This design was run with a modified .lib file in place of the original IHP SG13G2 PDK's. Gate delays, capacitances and power were changed (see the excerpt below), so these are not the results of the original IHP SG13G2. The PDK's .lef, .gds and wire RC files are unchanged.

--- config.mk ---
export PLATFORM = ihp-sg13g2
export DESIGN_NAME = alu_pipe_mc
export DESIGN_NICKNAME = d
export VERILOG_FILES = /design/src/rtl/alu_pipe_mc.sv
export SDC_FILE = /design/constraint.sdc
export NUM_CORES = 1
export LEC_CHECK = 0
export ABC_AREA = 1
export BUFFER_PORTS_ARGS = -buffer_cell sg13g2_buf_2
export CAP_MARGIN = 20
export CORE_UTILIZATION = 39
export DETAILED_ROUTE_END_ITERATION = 10
export LIB_FILES = /design/modified/sg13g2_stdcell_typ_1p20V_25C.lib
export PLACE_DENSITY_LB_ADDON = 0.12
export SYNTH_ARGS = -nofsm -noshare
export SYNTH_HDL_FRONTEND = slang
export SYNTH_SLANG_ARGS = --single-unit
export TNS_END_PERCENT = 5
--- constraint.sdc ---
create_clock -name clk -period 2.17 [get_ports clk]
set_input_delay 0.1085 -clock clk [delete_from_list [all_inputs] [get_ports clk]]
set_output_delay 0.1085 -clock clk [all_outputs]
set_load 0.03 [all_outputs]
--- src/rtl/alu_pipe_mc.sv ---
// alu_pipe_mc: registered 8-op ALU with valid/ready handshake and registered flags.
// Define ALU_MUL_EN to build op 111 as a WIDTH-cycle shift-add multiplier.
module alu_pipe_mc #(
    parameter int WIDTH = 16
) (
    input  logic             clk,
    input  logic             reset,
    input  logic             in_valid,
    output logic             in_ready,
    input  logic [2:0]       op,
    input  logic [WIDTH-1:0] Ain,
    input  logic [WIDTH-1:0] Bin,
    output logic             out_valid,
    output logic [WIDTH-1:0] out,
    output logic [2:0]       ZNO
);
    localparam int SHW = $clog2(WIDTH);

    logic [WIDTH-1:0] out_q, out_d;
    logic [2:0]       zno_q, zno_d;
    logic             vld_q, vld_d;

    logic             sub;
    logic [WIDTH-1:0] bx;
    logic [WIDTH:0]   sum;
    logic [SHW-1:0]   shamt;
    logic [WIDTH-1:0] res;
    logic             res_v;

    assign sub   = (op == 3'b001);
    assign bx    = sub ? ~Bin : Bin;
    assign sum   = {1'b0, Ain} + {1'b0, bx} + {{WIDTH{1'b0}}, sub};
    assign shamt = Bin[SHW-1:0];

    always_comb begin
        res   = '0;
        res_v = 1'b0;
        case (op)
            3'b000, 3'b001: begin
                res   = sum[WIDTH-1:0];
                // carry into the MSB differs from carry out on signed overflow
                res_v = (Ain[WIDTH-1] ^ bx[WIDTH-1] ^ sum[WIDTH-1]) ^ sum[WIDTH];
            end
            3'b010:  res = Ain & Bin;
            3'b011:  res = ~Bin;
            3'b100:  res = Ain << shamt;
            3'b101:  res = $unsigned($signed(Ain) >>> shamt);
            3'b110:  res = Ain ^ Bin;
            default: begin
                res   = '0;
                res_v = 1'b0;
            end
        endcase
    end

`ifdef ALU_MUL_EN
    typedef enum logic {
        IDLE = 1'b0,
        MUL  = 1'b1
    } state_t;

    state_t               state_q, state_d;
    logic [SHW-1:0]       cnt_q, cnt_d;
    logic [2*WIDTH-1:0]   acc_q, acc_d;
    logic [2*WIDTH-1:0]   a_q, a_d;
    logic [WIDTH-1:0]     b_q, b_d;
    logic [2*WIDTH-1:0]   acc_nxt;

    assign in_ready = (state_q == IDLE);
    assign acc_nxt  = acc_q + (b_q[0] ? a_q : '0);

    always_comb begin
        state_d = state_q;
        cnt_d   = cnt_q;
        acc_d   = acc_q;
        a_d     = a_q;
        b_d     = b_q;
        out_d   = out_q;
        zno_d   = zno_q;
        vld_d   = 1'b0;
        case (state_q)
            IDLE: begin
                if (in_valid) begin
                    if (op == 3'b111) begin
                        state_d = MUL;
                        cnt_d   = '0;
                        acc_d   = '0;
                        a_d     = {{WIDTH{1'b0}}, Ain};
                        b_d     = Bin;
                    end else begin
                        out_d = res;
                        zno_d = {res == '0, res[WIDTH-1], res_v};
                        vld_d = 1'b1;
                    end
                end
            end
            MUL: begin
                acc_d = acc_nxt;
                a_d   = a_q << 1;
                b_d   = b_q >> 1;
                cnt_d = cnt_q + SHW'(1);
                if (cnt_q == SHW'(WIDTH - 1)) begin
                    state_d = IDLE;
                    out_d   = acc_nxt[WIDTH-1:0];
                    zno_d   = {acc_nxt[WIDTH-1:0] == '0, acc_nxt[WIDTH-1],
                               |acc_nxt[2*WIDTH-1:WIDTH]};
                    vld_d   = 1'b1;
                end
            end
            default: state_d = IDLE;
        endcase
    end

    always_ff @(posedge clk or posedge reset) begin
        if (reset) begin
            state_q <= IDLE;
            cnt_q   <= '0;
            acc_q   <= '0;
            a_q     <= '0;
            b_q     <= '0;
        end else begin
            state_q <= state_d;
            cnt_q   <= cnt_d;
            acc_q   <= acc_d;
            a_q     <= a_d;
            b_q     <= b_d;
        end
    end
`else
    assign in_ready = 1'b1;

    always_comb begin
        out_d = out_q;
        zno_d = zno_q;
        vld_d = in_valid;
        if (in_valid) begin
            out_d = res;
            zno_d = {res == '0, res[WIDTH-1], res_v};
        end
    end
`endif

    always_ff @(posedge clk or posedge reset) begin
        if (reset) begin
            out_q <= '0;
            zno_q <= 3'b000;
            vld_q <= 1'b0;
        end else begin
            out_q <= out_d;
            zno_q <= zno_d;
            vld_q <= vld_d;
        end
    end

    assign out       = out_q;
    assign ZNO       = zno_q;
    assign out_valid = vld_q;
endmodule

--- ihp-sg13g2_excerpts/config.mk ---
# From ihp-sg13g2/config.mk (excerpt)
# The design's config.mk overrides what is set with ?=.
export DONT_USE_CELLS += \
sg13g2_lgcp_1 \
sg13g2_sighold \
sg13g2_slgcp_1 \
sg13g2_dfrbp_2
export CORE_MARGIN ?= 17.5
export PLACE_DENSITY ?= 0.65
export MIN_ROUTING_LAYER    ?= Metal2
export MAX_ROUTING_LAYER    ?= Metal5
--- ihp-sg13g2_excerpts/tech.lef ---
# From ihp-sg13g2/lef/sg13g2_tech.lef (excerpt)
LAYER Metal1
  TYPE ROUTING ;
  DIRECTION HORIZONTAL ;
  PITCH 0.42 ;
  WIDTH 0.16 ;
END Metal1
LAYER Metal2
  TYPE ROUTING ;
  DIRECTION VERTICAL ;
  PITCH 0.48 ;
  WIDTH 0.20 ;
END Metal2
LAYER Metal3
  TYPE ROUTING ;
  DIRECTION HORIZONTAL ;
  PITCH 0.42 ;
  WIDTH 0.20 ;
END Metal3
LAYER Metal4
  TYPE ROUTING ;
  DIRECTION VERTICAL ;
  PITCH 0.48 ;
  WIDTH 0.20 ;
END Metal4
LAYER Metal5
  TYPE ROUTING ;
  DIRECTION HORIZONTAL ;
  PITCH 0.42 ;
  WIDTH 0.20 ;
END Metal5
# From ihp-sg13g2/lef/sg13g2_stdcell.lef (excerpt)
SITE CoreSite
  CLASS CORE ;
  SIZE 0.48 BY 3.78 ;
END CoreSite
--- ihp-sg13g2_excerpts/setRC.tcl ---
# From ihp-sg13g2/setRC.tcl (excerpt)
# kohm/um and pF/um, for estimates until the routed wires are extracted.
set_layer_rc -layer Metal2 -resistance 2.53519E-03 -capacitance 1.69121E-04
set_layer_rc -layer Metal3 -resistance 1.54329E-03 -capacitance 1.82832E-04
set_layer_rc -layer Metal4 -resistance 6.31424E-04 -capacitance 1.66454E-04
set_layer_rc -layer Metal5 -resistance 6.84051E-04 -capacitance 8.57431E-05
set_wire_rc -signal -resistance 2.07259E-03 -capacitance 1.73072E-04
set_wire_rc -clock -resistance 2.48603E-03 -capacitance 1.44812E-04
--- ihp-sg13g2_excerpts/modified/cells.lib ---
/* modified .lib (not the original values) */
/* An excerpt, not the whole library; the values are the modified ones that the flow read. It holds,
   for a selection of cell families, the type with the most total area after synthesis of the first
   run. It also covers part of the worst setup path after layout of the first run. Some of that
   path's arcs have their delay table, with only the index points near the path's slews and loads.
   The other tables are samples, cut to their first index points. Everything else is left out. */
/* /design/modified/sg13g2_stdcell_typ_1p20V_25C.lib (modified) */
library (sg13g2_stdcell_typ_1p20V_25C) {
  delay_model : table_lookup;
  capacitive_load_unit (1,pf);
  leakage_power_unit : "1pW";
  time_unit : "1ns";
  voltage_unit : "1V";
  nom_voltage : 1.2;
  power_lut_template (POWER_7x7ds1) {
    variable_1 : input_transition_time;
    variable_2 : total_output_net_capacitance;
  }
  lu_table_template (TIMING_DELAY_7x7ds1) {
    variable_1 : input_net_transition;
    variable_2 : total_output_net_capacitance;
  }
  power_lut_template (passive_POWER_7x1ds1) {
    variable_1 : input_transition_time;
  }
  cell (sg13g2_a21o_1) {
    area : 12.7008;
    cell_leakage_power : 88.6458;
    pin (X) {
      direction : "output";
      function : "((A1*A2)+B1)";
      timing () {
        related_pin : "A1";
        timing_sense : positive_unate;
        timing_type : combinational;
        cell_rise (TIMING_DELAY_7x7ds1) {
          index_1 ("0.0186, 0.0966, 0.174");
          index_2 ("0.001, 0.0234");
          values ( \
            "0.0920763, 0.172664", \
            "0.132973, 0.213703", \
            "0.161956, 0.243967" \
          );
        }
      }
    }
    pin (A1) {
      direction : "input";
      capacitance : 0.002473;
    }
    pin (A2) {
      direction : "input";
      capacitance : 0.00255468;
    }
    pin (B1) {
      direction : "input";
      capacitance : 0.00239478;
    }
  }
  cell (sg13g2_buf_1) {
    area : 7.2576;
    cell_leakage_power : 58.468;
    pin (X) {
      direction : "output";
      function : "A";
    }
    pin (A) {
      direction : "input";
      capacitance : 0.00174281;
    }
  }
  cell (sg13g2_buf_2) {
    area : 9.072;
    pin (X) {
      direction : "output";
      function : "A";
      timing () {
        related_pin : "A";
        timing_sense : positive_unate;
        timing_type : combinational;
        cell_fall (TIMING_DELAY_7x7ds1) {
          index_1 ("0.0186, 0.0966");
          index_2 ("0.001, 0.0468");
          values ( \
            "0.0561639, 0.112763", \
            "0.0895424, 0.147337" \
          );
        }
      }
    }
    pin (A) {
      direction : "input";
      capacitance : 0.00201683;
    }
  }
  cell (sg13g2_dfrbpq_1) {
    area : 48.9888;
    cell_leakage_power : 239.943;
    pin (Q) {
      direction : "output";
      function : "IQ";
      timing () {
        related_pin : "CLK";
        timing_sense : non_unate;
        timing_type : rising_edge;
        cell_rise (TIMING_DELAY_7x7ds1) {
          index_1 ("0.0186, 0.0966, 0.174");
          index_2 ("0.001, 0.0234, 0.039");
          values ( \
            "0.14537, 0.206047, 0.246331", \
            "0.180311, 0.241523, 0.281915", \
            "0.204183, 0.265283, 0.305664" \
          );
        }
      }
    }
    pin (CLK) {
      direction : "input";
      capacitance : 0.00265889;
      internal_power () {
        rise_power (passive_POWER_7x1ds1) {
          index_1 ("0.0186, 0.0966");
          values ( \
            "0.00607574, 0.00586328" \
          );
        }
      }
    }
    pin (D) {
      direction : "input";
      capacitance : 0.00136284;
    }
    pin (RESET_B) {
      direction : "input";
      capacitance : 0.00488319;
    }
    ff (IQ,IQN) {
      clear : "RESET_B'";
      clocked_on : "CLK";
      next_state : "D";
    }
  }
  cell (sg13g2_inv_1) {
    area : 5.4432;
    cell_leakage_power : 43.4722;
    pin (Y) {
      direction : "output";
      function : "!(A)";
    }
    pin (A) {
      direction : "input";
      capacitance : 0.00206456;
    }
  }
  cell (sg13g2_inv_8) {
    area : 18.144;
    pin (Y) {
      direction : "output";
      function : "!(A)";
      timing () {
        related_pin : "A";
        timing_sense : negative_unate;
        timing_type : combinational;
        cell_rise (TIMING_DELAY_7x7ds1) {
          index_1 ("0.0186, 0.0966");
          index_2 ("0.001, 0.1872, 0.312");
          values ( \
            "0.0174749, 0.0905519, 0.137046", \
            "0.0321531, 0.135906, 0.184281" \
          );
        }
      }
    }
    pin (A) {
      direction : "input";
      capacitance : 0.0161645;
    }
  }
  cell (sg13g2_mux2_1) {
    area : 18.144;
    cell_leakage_power : 197.071;
    pin (X) {
      direction : "output";
      function : "(!S*A0)+(S*A1)";
      timing () {
        related_pin : "A0";
        timing_sense : positive_unate;
        timing_type : combinational;
        cell_rise (TIMING_DELAY_7x7ds1) {
          index_1 ("0.0186, 0.0966, 0.174");
          index_2 ("0.001, 0.0234, 0.039");
          values ( \
            "0.120532, 0.228273, 0.295996", \
            "0.174713, 0.282962, 0.350832", \
            "0.211583, 0.321194, 0.389282" \
          );
        }
      }
    }
    pin (A0) {
      direction : "input";
      capacitance : 0.00222444;
    }
    pin (A1) {
      direction : "input";
      capacitance : 0.00230769;
    }
    pin (S) {
      direction : "input";
      capacitance : 0.00404025;
    }
  }
  cell (sg13g2_nand2_1) {
    area : 7.2576;
    cell_leakage_power : 37.373;
    pin (Y) {
      direction : "output";
      function : "!(A*B)";
      internal_power () {
        related_pin : "B";
        rise_power (POWER_7x7ds1) {
          index_1 ("0.0186, 0.0966");
          index_2 ("0.001, 0.0234, 0.039");
          values ( \
            "0.00107416, 0.00115541, 0.00114182", \
            "0.000990158, 0.00108045, 0.00108331" \
          );
        }
      }
    }
    pin (A) {
      direction : "input";
      capacitance : 0.00193357;
    }
    pin (B) {
      direction : "input";
      capacitance : 0.00199534;
    }
  }
  cell (sg13g2_nand2_2) {
    area : 10.8864;
    pin (Y) {
      direction : "output";
      function : "!(A*B)";
      timing () {
        related_pin : "B";
        timing_sense : negative_unate;
        timing_type : combinational;
        cell_fall (TIMING_DELAY_7x7ds1) {
          index_1 ("0.0186, 0.0966");
          index_2 ("0.001, 0.0468");
          values ( \
            "0.0338752, 0.134517", \
            "0.0579291, 0.171855" \
          );
        }
      }
    }
    pin (A) {
      direction : "input";
      capacitance : 0.00374639;
    }
    pin (B) {
      direction : "input";
      capacitance : 0.0038278;
    }
  }
  cell (sg13g2_nor2_1) {
    area : 7.2576;
    cell_leakage_power : 56.388;
    pin (Y) {
      direction : "output";
      function : "!(A+B)";
    }
    pin (A) {
      direction : "input";
      capacitance : 0.00231092;
    }
    pin (B) {
      direction : "input";
      capacitance : 0.00221849;
    }
  }
  cell (sg13g2_nor2_2) {
    area : 10.8864;
    pin (Y) {
      direction : "output";
      function : "!(A+B)";
      timing () {
        related_pin : "B";
        timing_sense : negative_unate;
        timing_type : combinational;
        cell_rise (TIMING_DELAY_7x7ds1) {
          index_1 ("0.0186, 0.0966");
          index_2 ("0.001, 0.0234");
          values ( \
            "0.0391367, 0.12514", \
            "0.064997, 0.167885" \
          );
        }
      }
    }
    pin (A) {
      direction : "input";
      capacitance : 0.00441052;
    }
    pin (B) {
      direction : "input";
      capacitance : 0.00425928;
    }
  }
  cell (sg13g2_o21ai_1) {
    area : 9.072;
    cell_leakage_power : 82.316;
    pin (Y) {
      direction : "output";
      function : "!((A1+A2)*B1)";
      timing () {
        related_pin : "A1";
        timing_sense : negative_unate;
        timing_type : combinational;
        cell_rise (TIMING_DELAY_7x7ds1) {
          index_1 ("0.0186, 0.0966, 0.174");
          index_2 ("0.001, 0.0234");
          values ( \
            "0.0574837, 0.192319", \
            "0.0819995, 0.220188", \
            "0.0979402, 0.244038" \
          );
        }
      }
      internal_power () {
        related_pin : "B1";
        rise_power (POWER_7x7ds1) {
          index_1 ("0.0186, 0.0966, 0.174");
          index_2 ("0.001, 0.0234, 0.039");
          values ( \
            "0.000880331, 0.00114729, 0.00114333", \
            "0.000800608, 0.0010246, 0.00104486", \
            "0.000877684, 0.000949406, 0.00102029" \
          );
        }
      }
    }
    pin (A1) {
      direction : "input";
      capacitance : 0.00262981;
    }
    pin (A2) {
      direction : "input";
      capacitance : 0.00260567;
    }
    pin (B1) {
      direction : "input";
      capacitance : 0.00250351;
    }
  }
  cell (sg13g2_tiehi) {
    area : 7.2576;
    cell_leakage_power : 54.5821;
    pin (L_HI) {
      direction : "output";
      function : "1";
    }
  }
  cell (sg13g2_xnor2_1) {
    area : 14.5152;
    cell_leakage_power : 93.4882;
    pin (Y) {
      direction : "output";
      function : "!(A^B)";
      timing () {
        related_pin : "A";
        timing_sense : non_unate;
        timing_type : combinational;
        cell_rise (TIMING_DELAY_7x7ds1) {
          index_1 ("0.0186, 0.0966");
          index_2 ("0.001, 0.0234");
          values ( \
            "0.0805062, 0.275894", \
            "0.121268, 0.323503" \
          );
        }
      }
    }
    pin (A) {
      direction : "input";
      capacitance : 0.00387904;
    }
    pin (B) {
      direction : "input";
      capacitance : 0.00351093;
    }
  }
}
The following results are with the modified .lib, not the original.
Use of the excerpt's cells after synthesis of the first run
{"lib_cell": "nand2_1", "count": 187, "area_um2": 1357.2}
{"lib_cell": "dfrbpq_1", "count": 19, "area_um2": 930.8}
{"lib_cell": "o21ai_1", "count": 100, "area_um2": 907.2}
{"lib_cell": "inv_1", "count": 96, "area_um2": 522.5}
{"lib_cell": "nand2_2", "count": 33, "area_um2": 359.3}
{"lib_cell": "buf_1", "count": 27, "area_um2": 196.0}
{"lib_cell": "xnor2_1", "count": 11, "area_um2": 159.7}
{"lib_cell": "mux2_1", "count": 8, "area_um2": 145.2}
{"lib_cell": "nor2_1", "count": 17, "area_um2": 123.4}
{"lib_cell": "buf_2", "count": 9, "area_um2": 81.6}
{"lib_cell": "a21o_1", "count": 5, "area_um2": 63.5}
{"lib_cell": "nor2_2", "count": 3, "area_um2": 32.7}
{"lib_cell": "inv_8", "count": 1, "area_um2": 18.1}
{"lib_cell": "tiehi", "count": 1, "area_um2": 7.3}
{"lib_cell": "other types (15)", "count": 164, "area_um2": 1652.9}
{"lib_cell": "all cells", "count": 681, "area_um2": 6557.2}

Cell delays on the worst setup path of the routed design of the first run
Loads are pin plus wire capacitance. Wire resistance can move a delay away from a plain table lookup.
{"block": "layout_launch", "path_kind": "input port to flip-flop", "input_arrival_ns": 0.1085}
{"lib_cell": "buf_2", "arc": "A->X", "edges": "fall->fall", "wire_delay_in_ns": 0.0000, "in_slew_ns": 0.0001, "fanout": 7, "load_pF": 0.0234, "arc_delay_ns": 0.0757, "t_out_ns": 0.1842}
{"lib_cell": "nor2_2", "arc": "B->Y", "edges": "fall->rise", "wire_delay_in_ns": 0.0001, "in_slew_ns": 0.0434, "fanout": 2, "load_pF": 0.0077, "arc_delay_ns": 0.0746, "t_out_ns": 0.2589}
{"lib_cell": "nand2_2", "arc": "B->Y", "edges": "rise->fall", "wire_delay_in_ns": 0.0000, "in_slew_ns": 0.0653, "fanout": 6, "load_pF": 0.0298, "arc_delay_ns": 0.1162, "t_out_ns": 0.3751}
{"lib_cell": "buf_8", "arc": "A->X", "edges": "fall->fall", "wire_delay_in_ns": 0.0001, "in_slew_ns": 0.1015, "fanout": 1, "load_pF": 0.0185, "arc_delay_ns": 0.0994, "t_out_ns": 0.4746}
{"lib_cell": "inv_8", "arc": "A->Y", "edges": "fall->rise", "wire_delay_in_ns": 0.0003, "in_slew_ns": 0.0232, "fanout": 2, "load_pF": 0.0092, "arc_delay_ns": 0.0216, "t_out_ns": 0.4965}
{"lib_cell": "o21ai_1", "arc": "A2->Y", "edges": "rise->fall", "wire_delay_in_ns": 0.0000, "in_slew_ns": 0.0143, "fanout": 2, "load_pF": 0.0100, "arc_delay_ns": 0.0652, "t_out_ns": 0.5617}
{"lib_cell": "o21ai_1", "arc": "A1->Y", "edges": "fall->rise", "wire_delay_in_ns": 0.0001, "in_slew_ns": 0.0682, "fanout": 2, "load_pF": 0.0089, "arc_delay_ns": 0.1214, "t_out_ns": 0.6832}
{"lib_cell": "nand2_2", "arc": "A->Y", "edges": "rise->fall", "wire_delay_in_ns": 0.0001, "in_slew_ns": 0.1044, "fanout": 3, "load_pF": 0.0135, "arc_delay_ns": 0.0843, "t_out_ns": 0.7676}
{"lib_cell": "nand2_2", "arc": "A->Y", "edges": "fall->rise", "wire_delay_in_ns": 0.0002, "in_slew_ns": 0.0640, "fanout": 2, "load_pF": 0.0072, "arc_delay_ns": 0.0424, "t_out_ns": 0.8102}
{"lib_cell": "nand3_1", "arc": "A->Y", "edges": "rise->fall", "wire_delay_in_ns": 0.0000, "in_slew_ns": 0.0331, "fanout": 2, "load_pF": 0.0102, "arc_delay_ns": 0.1067, "t_out_ns": 0.9169}
{"lib_cell": "nand2_2", "arc": "A->Y", "edges": "fall->rise", "wire_delay_in_ns": 0.0001, "in_slew_ns": 0.1064, "fanout": 1, "load_pF": 0.0050, "arc_delay_ns": 0.0487, "t_out_ns": 0.9658}
{"lib_cell": "nand2_2", "arc": "A->Y", "edges": "rise->fall", "wire_delay_in_ns": 0.0000, "in_slew_ns": 0.0375, "fanout": 2, "load_pF": 0.0092, "arc_delay_ns": 0.0521, "t_out_ns": 1.0179}
{"lib_cell": "[2 not listed]"}
{"lib_cell": "nand2_2", "arc": "B->Y", "edges": "fall->rise", "wire_delay_in_ns": 0.0001, "in_slew_ns": 0.1136, "fanout": 2, "load_pF": 0.0061, "arc_delay_ns": 0.0622, "t_out_ns": 1.2317}
{"lib_cell": "nand3_1", "arc": "A->Y", "edges": "rise->fall", "wire_delay_in_ns": 0.0000, "in_slew_ns": 0.0436, "fanout": 2, "load_pF": 0.0109, "arc_delay_ns": 0.1152, "t_out_ns": 1.3470}
{"lib_cell": "nand2_2", "arc": "A->Y", "edges": "fall->rise", "wire_delay_in_ns": 0.0001, "in_slew_ns": 0.1132, "fanout": 2, "load_pF": 0.0055, "arc_delay_ns": 0.0508, "t_out_ns": 1.3979}
{"lib_cell": "nand3_1", "arc": "A->Y", "edges": "rise->fall", "wire_delay_in_ns": 0.0000, "in_slew_ns": 0.0394, "fanout": 2, "load_pF": 0.0090, "arc_delay_ns": 0.1012, "t_out_ns": 1.4991}
{"lib_cell": "nand3_1", "arc": "A->Y", "edges": "fall->rise", "wire_delay_in_ns": 0.0001, "in_slew_ns": 0.0973, "fanout": 1, "load_pF": 0.0058, "arc_delay_ns": 0.0679, "t_out_ns": 1.5671}
{"lib_cell": "nand2b_1", "arc": "B->Y", "edges": "rise->fall", "wire_delay_in_ns": 0.0001, "in_slew_ns": 0.0576, "fanout": 2, "load_pF": 0.0137, "arc_delay_ns": 0.1075, "t_out_ns": 1.6748}
{"lib_cell": "nand2b_1", "arc": "A_N->Y", "edges": "fall->fall", "wire_delay_in_ns": 0.0004, "in_slew_ns": 0.0933, "fanout": 1, "load_pF": 0.0046, "arc_delay_ns": 0.1102, "t_out_ns": 1.7853}
{"lib_cell": "nor2_2", "arc": "B->Y", "edges": "fall->rise", "wire_delay_in_ns": 0.0000, "in_slew_ns": 0.0443, "fanout": 1, "load_pF": 0.0048, "arc_delay_ns": 0.0631, "t_out_ns": 1.8484}
{"lib_cell": "nand2_2", "arc": "A->Y", "edges": "rise->fall", "wire_delay_in_ns": 0.0000, "in_slew_ns": 0.0535, "fanout": 1, "load_pF": 0.0055, "arc_delay_ns": 0.0484, "t_out_ns": 1.8968}
{"lib_cell": "nor2_2", "arc": "A->Y", "edges": "fall->rise", "wire_delay_in_ns": 0.0000, "in_slew_ns": 0.0349, "fanout": 1, "load_pF": 0.0053, "arc_delay_ns": 0.0724, "t_out_ns": 1.9692}
{"lib_cell": "nand2_2", "arc": "A->Y", "edges": "rise->fall", "wire_delay_in_ns": 0.0000, "in_slew_ns": 0.0543, "fanout": 1, "load_pF": 0.0051, "arc_delay_ns": 0.0477, "t_out_ns": 2.0170}
{"lib_cell": "nand2_2", "arc": "A->Y", "edges": "fall->rise", "wire_delay_in_ns": 0.0000, "in_slew_ns": 0.0341, "fanout": 1, "load_pF": 0.0026, "arc_delay_ns": 0.0268, "t_out_ns": 2.0438}
{"block": "layout_capture", "arrival_time_ns": 2.0438, "required_ns": 2.2293, "slack_ns": 0.1854}

The following results are with the modified .lib, not the original.
==> metrics.txt, run 1 <==
status completed; number of CTS-inserted buffers 5; Power Density 123 nW/um2; crit-path max FO 7; crit path DAT 2040 ps; Die W 165 um; fraction of layout cells with a size suffix above 1 0.150; count leader, synth nand2_1; Synth Instances around 700; Gate power share 0.521; Psw 427 uW; IO buf count 57; Critical Path Max Stage Delay between 100 and 150 ps; Synth Area per Inst slightly below 10 um2; grt ovf 0; Post-DP HPWL 16000 um; Slew Viols, Final 0; TritonRoute pass-1 iters 5; WP data required about 2200 ps; via count 4710; Worst Setup SP op[2]; max-fanout violation count 0; cell taking the most area after synthesis nand2_1; achievable frequency a little over 500 MHz; Pleak ~480 nW; starting density of the core 0.407; WL final 18400 um; area of the core around 16000 um2; nets@finish 839; length in cells of the worst reg-to-reg path 1; CP Launch Type primary input; vias in the first global route 4535; DRC 0; first-pass GRT wire length ~28000 um; #FFs+latches synth 19; CTS root buf buf_4; setup violators final 0; n_diodes 0; largest cells by area after synthesis nand2_1, dfrbpq_1, o21ai_1, nand3_1, inv_1; DP Area 7340 um2; Setup crit end kind register; Crit Reg-Reg Startpoint out[5]; dominant synthesized flop cell dfrbpq_1; syn nets around 720; Netlist Area Pre-Place 6560 um2; Row Count 33; Slew @ Worst Pin between 400 and 500 ps; die area 27100 um2; routed vias/inst 5.89; Netlist cell types 29; Final period util 0.915; initial DRC count 294; Top Ports 59; number of max-cap violations 0; clk_skew 0 ps; hold_buf cts 0; WL/cell 23.0 um; Worst VDD drop 3.41 mV; Antenna Nets Post-Route 0; CTS Sinks 19; Hold Fails Final Rpt 0; Yosys warnings 1; gpl congestion between 0.5 and 0.6; CTS tree built; Clock transition at path regs about 40 ps; sequential cell area fraction in the yosys report 0.142; insertion delay to the later sink of the worst-skew pair 160 ps; CP dominant cell by count nand2_2; share of Yosys cell area claimed by the top area cell type 0.207; Max H-tree Level 2; minimum clock period 1980 ps; CTS max path bufs 2; max_slew headroom 0.824; slowest CP cell nand2_2; crit path kind primary input to register; CP endpoint ZNO[2]; global-route usage over all layers 0.0913; initial antenna violation count 0; synth-to-layout area growth 14.4%; Hold Slack approximately 200 ps; tapcell count 0; flop-to-flop setup slack between 1500 and 2000 ps; design internal power 495 uW; Die Ht 165 um; register share of total power 0.333; Synth top cells by count nand2_1, o21ai_1, inv_1; Reg-to-Reg End out[5]; switch share 0.463; largest net degree at the start of global routing 9; Clock power frac 0.146; Worst Hold Class primary input to register; fin area ~7500 um2
-- cell usage in the layout, fill, tap and decap left out, types with 7 or more instances in the layout --
cell type / instances
o21ai_1: 100
buf_2: 63
inv_1: 96
nand3_1: 81
nand2_2: 34
mux2_1: 8
buf_1: 90
nor3_1: 7
nand2_1: 186
dfrbpq_1: 19
xnor2_1: 11
nand2b_1: 35
nand4_1: 11
nor2_1: 17
-- cell type report --
type / count / area, um2
repair buffers: 154 / 1250
inverters: 103 / 584
flip-flops and latches: 19 / 931
multi-input cells: 517 / 4650
fillers: 1113 / 8600
clock buffers: 6 / 87.1
tie cells: 1 / 7.26
-- metal layers --
| layer | vias to the layer above | global-route usage | routed length (um) |
|---|---|---|---|
| Metal5 | - | 0 | 0 |
| Metal4 | 0 | 0.00254 | 1200 |
| Metal3 | 175 | 0.145 | 8050 |
| Metal2 | 2127 | 0.226 | 9110 |
| Metal1 | 2408 | - | - |
-- power groups by stage --
stage / registers [mW] / logic [mW] / clock network, mW
finish: 0.307 / 0.481 / 0.134
global route: 0.312 / 0.550 / 0.152
CTS: 0.308 / 0.476 / 0.139
detailed placement: 0.310 / 0.473 / 0
global placement: 0.309 / 0.468 / 0
floorplan: 0.356 / 0.249 / 0
-- flip-flops by register name, summed over array words and instances, names as in the netlist --
name       flops
out_valid      1
ZNO            3
out           15
-- worst max-delay path: cells and delay by family --
family / cells / cell delay (ps)
buf+inv: 3 / 200
simple gates: 21 / 1550
compound gates: 2 / 190
-- per-stage QoR --
stage	instances	setup slack, ps	setup TNS [ps]	total power [mW]	util
after floorplan	681	372	0	0.605	-
after global placement	788	-66.0	-66.0	0.777	0.456
after detailed placement	788	-60.2	-60.2	0.784	0.456
after CTS	794	113	0	0.924	0.461
final	800	185	0	0.923	0.466
after global routing	800	-15.9	-24.6	1.01	0.466
-- worst min path at each step --
| stage | startpoint | endpoint | slack, ps | cells after the start |
|---|---|---|---|---|
| global placement | out[13] | out[13] | 250 | 2 |
| floorplan | in_valid | out_valid | 140 | 0 |
| CTS | in_valid | out_valid | 200 | 2 |
| detailed placement | out[1] | out[1] | 260 | 2 |
| global route | in_valid | out_valid | 220 | 2 |
| finish | in_valid | out_valid | 210 | 2 |
-- cell families (layout without fill, tap and decap cells) --
logic type / Yosys count / count (layout) / share of synthesized area
compound gates: 111 / 111 / 0.160
xor+xnor: 14 / 14 / 0.0310
buf+inv: 144 / 263 / 0.150
flops: 19 / 19 / 0.142
mux: 8 / 8 / 0.0221
other cells: 1 / 1 / 0.00111
simple gates: 384 / 384 / 0.494
-- repair_timing --
item                                    4_1_cts  5_1_grt
hold endpoints to repair                      0        0
setup buffers                                 0        6
endpoints found under the setup margin        0        2
gates resized for setup                       0        4
No activity file was read; power rests on OpenSTA's default activity.
==> inputs of run 2 (changes only) <==
Settings changed: CORE_UTILIZATION 39 to 45.
The following results are with the modified .lib, not the original.
==> metrics.txt, run 2 (synthesized netlist as in run 1, its figures left out) <==
status completed; minimum clock period 1910 ps; fraction of layout cells with a size suffix above 1 0.151; achievable frequency between 500 and 600 MHz; Clock power frac 0.145; gpl congestion 0.551; Crit Reg-Reg Startpoint out[3]; WP data required 2230 ps; most common cell after layout, fill and taps aside nand2_1; clk_skew 0 ps; n_diodes 0; Worst VDD drop 3.44 mV; CTS tree built; slowest CP cell xor2_1; Gates resized, CTS repair 0; Setup crit end kind register; number of max-cap violations 0; first-pass GRT wire length approximately 27000 um; Pleak 379 nW; starting density of the core 0.466; DRC 0; Post-DP HPWL 15100 um; area of the core 14100 um2; CTS max path bufs 2; TritonRoute pass-1 iters 4; CP dominant cell by count nand2_1; crit path DAT 1960 ps; Slew @ Worst Pin 360 ps; register share of total power 0.346; CP Launch Type primary input; max reg flops 15; Die W 156 um; Row Count 31; DP Area 7100 um2; insertion delay to the later sink of the worst-skew pair between 150 and 200 ps; Top Ports 59; RSZ-0062 raised after global routing no; routed vias/inst 5.85; Clock transition at path regs 30 ps; worst-path cell chain buf_2 -> nor2_2 -> nand2_2 -> buf_1 -> nand2_2 -> nand2_1 -> nand2_1 -> nand2_1 -> xor2_1 -> nand2_1 -> nand2_1 -> nor2b_2 -> nand2b_1 -> nor3_1 -> nand3b_1 -> nor3_1 -> nand3_1 -> nor2_1 -> nand2b_1 -> nor2_2 -> nand2_1 -> nor2_2 -> nand2_2 -> nand2_2; vias in the first global route 4310; switch share 0.458; setup_tns 0 ps; Power Density 124 nW/um2; fillcell total 939; Max H-tree Level 2; CTS root buf buf_4; number of CTS-inserted buffers 5; Die Ht 156 um; tapcell count 0; WL Metal2 between 8000 and 9000 um; max_slew headroom 0.856; via count 4467; CTS Sinks 19; design internal power 483 uW; largest net degree at the start of global routing 9; synth-to-layout area growth 9.88%; Psw approximately 410 uW; worst min-delay path startpoint in_valid; crit path kind primary input to register; global-route usage over all layers 0.0964; WL/cell 22.6 um; initial DRC count between 300 and 400; commonest non-fill, non-tap cells in the layout nand2_1, o21ai_1, inv_1, nand3_1, buf_2; Slew Viols, Final 0; Final period util 0.879; Hold Fails Final Rpt 0; hold_buf cts 0; Gate power share 0.509; wire length on Metal3 between 7000 and 8000 um; setup violators final 0; wire length on Metal4 820 um; max-fanout violation count 0; crit-path max FO 7; fin area 7200 um2; nets@finish 802; Antenna Nets Post-Route 0; die area between 20000 and 25000 um2; IO buf count 57; WL final 17200 um; initial antenna violation count 0; grt ovf 0; Critical Path Max Stage Delay 150 ps; Worst Setup SP op[2]; Worst Hold Class primary input to register
[run 2: stage by stage]
| step | hold slack, ps | setup WS (ps) | util | instances | power [mW] |
|---|---|---|---|---|---|
| 6_report | 191 | 262 | 0.512 | 763 | 0.892 |
| 5_1_grt | 192 | 59.7 | 0.512 | 763 | 0.984 |
| 4_1_cts | 189 | 236 | 0.511 | 760 | 0.894 |
| 3_5_place_dp | 251 | 64.0 | 0.505 | 754 | 0.760 |
| 3_3_place_gp | 249 | 85.0 | 0.505 | 754 | 0.753 |
| 2_1_floorplan | 138 | 372 | - | 681 | 0.605 |
[run 2: power groups by stage]
| stage | sequential [mW] | combinational, mW | clock [mW] |
|---|---|---|---|
| final | 0.309 | 0.454 | 0.130 |
| after global routing | 0.314 | 0.519 | 0.150 |
| after CTS | 0.310 | 0.449 | 0.135 |
| after detailed placement | 0.312 | 0.448 | 0 |
| after global placement | 0.311 | 0.442 | 0 |
| after floorplan | 0.356 | 0.249 | 0 |
[run 2: worst max-delay path, delay by kind of cell]
kind | cells | cell delay [ps]
xor gates and xnor gates | 1 | 150
buffers and inverters | 2 | 200
and+or+nand+nor | 21 | 1490
[run 2: area by class of cell]
type | count | area, um2 | area share
Multi-Input combinational cell | 517 | 4640 | 0.643
Timing Repair Buffer | 117 | 960 | 0.133
Sequential cell | 19 | 931 | 0.129
Inverter | 103 | 584 | 0.0811
Clock buffer | 6 | 87.1 | 0.0121
Tie cell | 1 | 7.26 | 0.00101
[run 2: what timing repair did]
item                                   in CTS  in global routing
setup buffers                               0                  3
endpoints found under the hold margin       0                  0
setup endpoints to repair                   0                  1
[run 2: per-layer routing]
| metal | up-vias | GRT usage | share of wire |
|---|---|---|---|
| Metal1 | 2341 | - | - |
| Metal4 | 2 | 0.000566 | 0.048 |
| Metal5 | - | 0 | 0.00070 |
| Metal3 | 138 | 0.157 | 0.46 |
| Metal2 | 1986 | 0.237 | 0.49 |
[run 2: path summary, 6_finish.rpt]
path / endpoint / cells after the start / slack (ps)
setup / recovery: ZNO[2] / 24 / 260
hold / removal: out_valid / 2 / 190
setup reg to reg: out[3] / 1 / 1700
hold reg to reg: out[8] / 2 / 260
max in group asynchronous: ZNO[0] / 5 / 1420
min in group asynchronous: out_valid / 2 / 220
==> inputs of run 3 (changes only) <==
Settings changed: CAP_MARGIN 20 to unset, CTS_BUF_LIST set to sg13g2_buf_8, RECOVER_POWER set to 50.
The following results are with the modified .lib, not the original.
==> metrics.txt, run 3 (synthesized netlist as in run 1, its figures left out) <==
wire length on Metal4 812 um; CP Launch Type primary input; Row Count 31; Layout Utilization 0.512; Die W 156 um; Crit Reg-Reg Startpoint out[3]; Max H-tree Level 2; largest net degree at the start of global routing 9; crit path DAT a little under 2000 ps; CTS Sinks 19; fillcell total 940; CTS max path bufs 2; Setup crit end kind register; RSZ-0062 raised after global routing no; Top Ports a little under 60; Worst VDD drop 3.21 mV; minimum clock period 1950 ps; gpl congestion 0.551; TritonRoute pass-1 iters 5; insertion delay to the later sink of the worst-skew pair 120 ps; Final period util 0.899; achievable frequency 512 MHz; n_diodes 0; routed vias/inst 5.82; fin area 7200 um2; setup violators final 0; via count between 4000 and 5000; hold_buf cts 0; WL Metal2 approximately 8500 um; number of CTS-inserted buffers 5; Worst Setup SP op[2]; Inst Count DP 754; crit-path max FO 7; die area 24200 um2; starting density of the core 0.466; Post-DP HPWL 15100 um; number of max-cap violations 0; global-route usage over all layers 0.0964; Clock transition at path regs around 20 ps; most common cell after layout, fill and taps aside nand2_1; CTS tree built; non-filler cells, final 763; tapcell count 0; clk_skew 0 ps; commonest non-fill, non-tap cells in the layout nand2_1, o21ai_1, inv_1, nand3_1, buf_1; WL/cell 22.6 um; max reg flops 15; vias in the first global route 4309; DP Area 7100 um2; worst min-delay path startpoint in_valid; fraction of layout cells with a size suffix above 1 0.122; synth-to-layout area growth 9.85%; area of the core roughly 14000 um2; setup_tns 0 ps; Pleak 379 nW; Hold Fails Final Rpt 0; status completed; max_slew headroom 0.856; Reg area 931 um2; initial antenna violation count 0; nets@finish 802; Worst Hold Class primary input to register; WL final 17200 um; crit path kind primary input to register; WP data required 2180 ps; Slew Viols, Final 0; DRC 0; first-pass GRT wire length about 27000 um; Slew @ Worst Pin about 360 ps; Multi-input gate area about 4600 um2; Antenna Nets Post-Route 0; max-fanout violation count 0; Power Density 130 nW/um2; initial DRC count 341; wire length on Metal3 7900 um; IO buf count 57; Die Ht ~160 um; CTS root buf buf_8; grt ovf 0
==> run 3: timing repair <==
item | CTS | global route
endpoints found under the setup margin | 0 | 2
setup buffers | 0 | 3
gates resized for setup | 0 | 0
==> run 3: layout make-up <==
cell class              count  share of cell area
flip-flops and latches     19               0.129
tie cells                   1             0.00101
inverters                 103              0.0811
multi-input cells         517               0.644
clock buffers               5              0.0164
repair buffers            117               0.128
clock inverters             1            0.000756
==> run 3: report_power, final <==
part           internal, mW  switching, mW
Clock                 0.102         0.0808
Combinational         0.122          0.325
Sequential            0.295         0.0141
==> run 3: path summary, 6_finish.rpt <==
kind / slack, ps / cells after the start / end
setup reg to reg: 1700 / 1 / out[3]
min in group asynchronous: 270 / 2 / out_valid
max in group asynchronous: 1360 / 5 / ZNO[0]
hold reg to reg: 250 / 2 / out[8]
hold / removal: 250 / 2 / out_valid
setup / recovery: 220 / 24 / ZNO[2]
==> run 3: metrics by stage <==
stage / total power [mW] / hold WS (ps) / worst slack (ps)
after floorplan: 0.605 / 138 / 372
after global placement: 0.753 / 249 / 85.0
after detailed placement: 0.760 / 251 / 64.0
after CTS: 0.949 / 235 / 192
after global routing: 1.03 / 265 / 9.80
final: 0.939 / 248 / 218
==> run 3: worst max-delay path, cell delays in order <==
cell and delay, ps:
buf_2 80, nor2_2 90, nand2_2 70, buf_1 120, nand2_2 50, nand2_1 40, nand2_1 40, nand2_1 50
xor2_1 150, nand2_1 60, nand2_1 60, nor2b_2 80, nand2b_1 60, nor3_1 120, nand3b_1 100, nor3_1 140
nand3_1 100, nor2_1 70, nand2b_1 70, nor2_2 70, nand2_1 60, nor2_2 80, nand2_2 50, nand2_2 30
==> run 3: per-layer routing <==
metal	track usage	share of wire
Metal2	0.238	0.49
Metal3	0.156	0.46
Metal4	0.000566	0.047
Metal5	0	0.00070
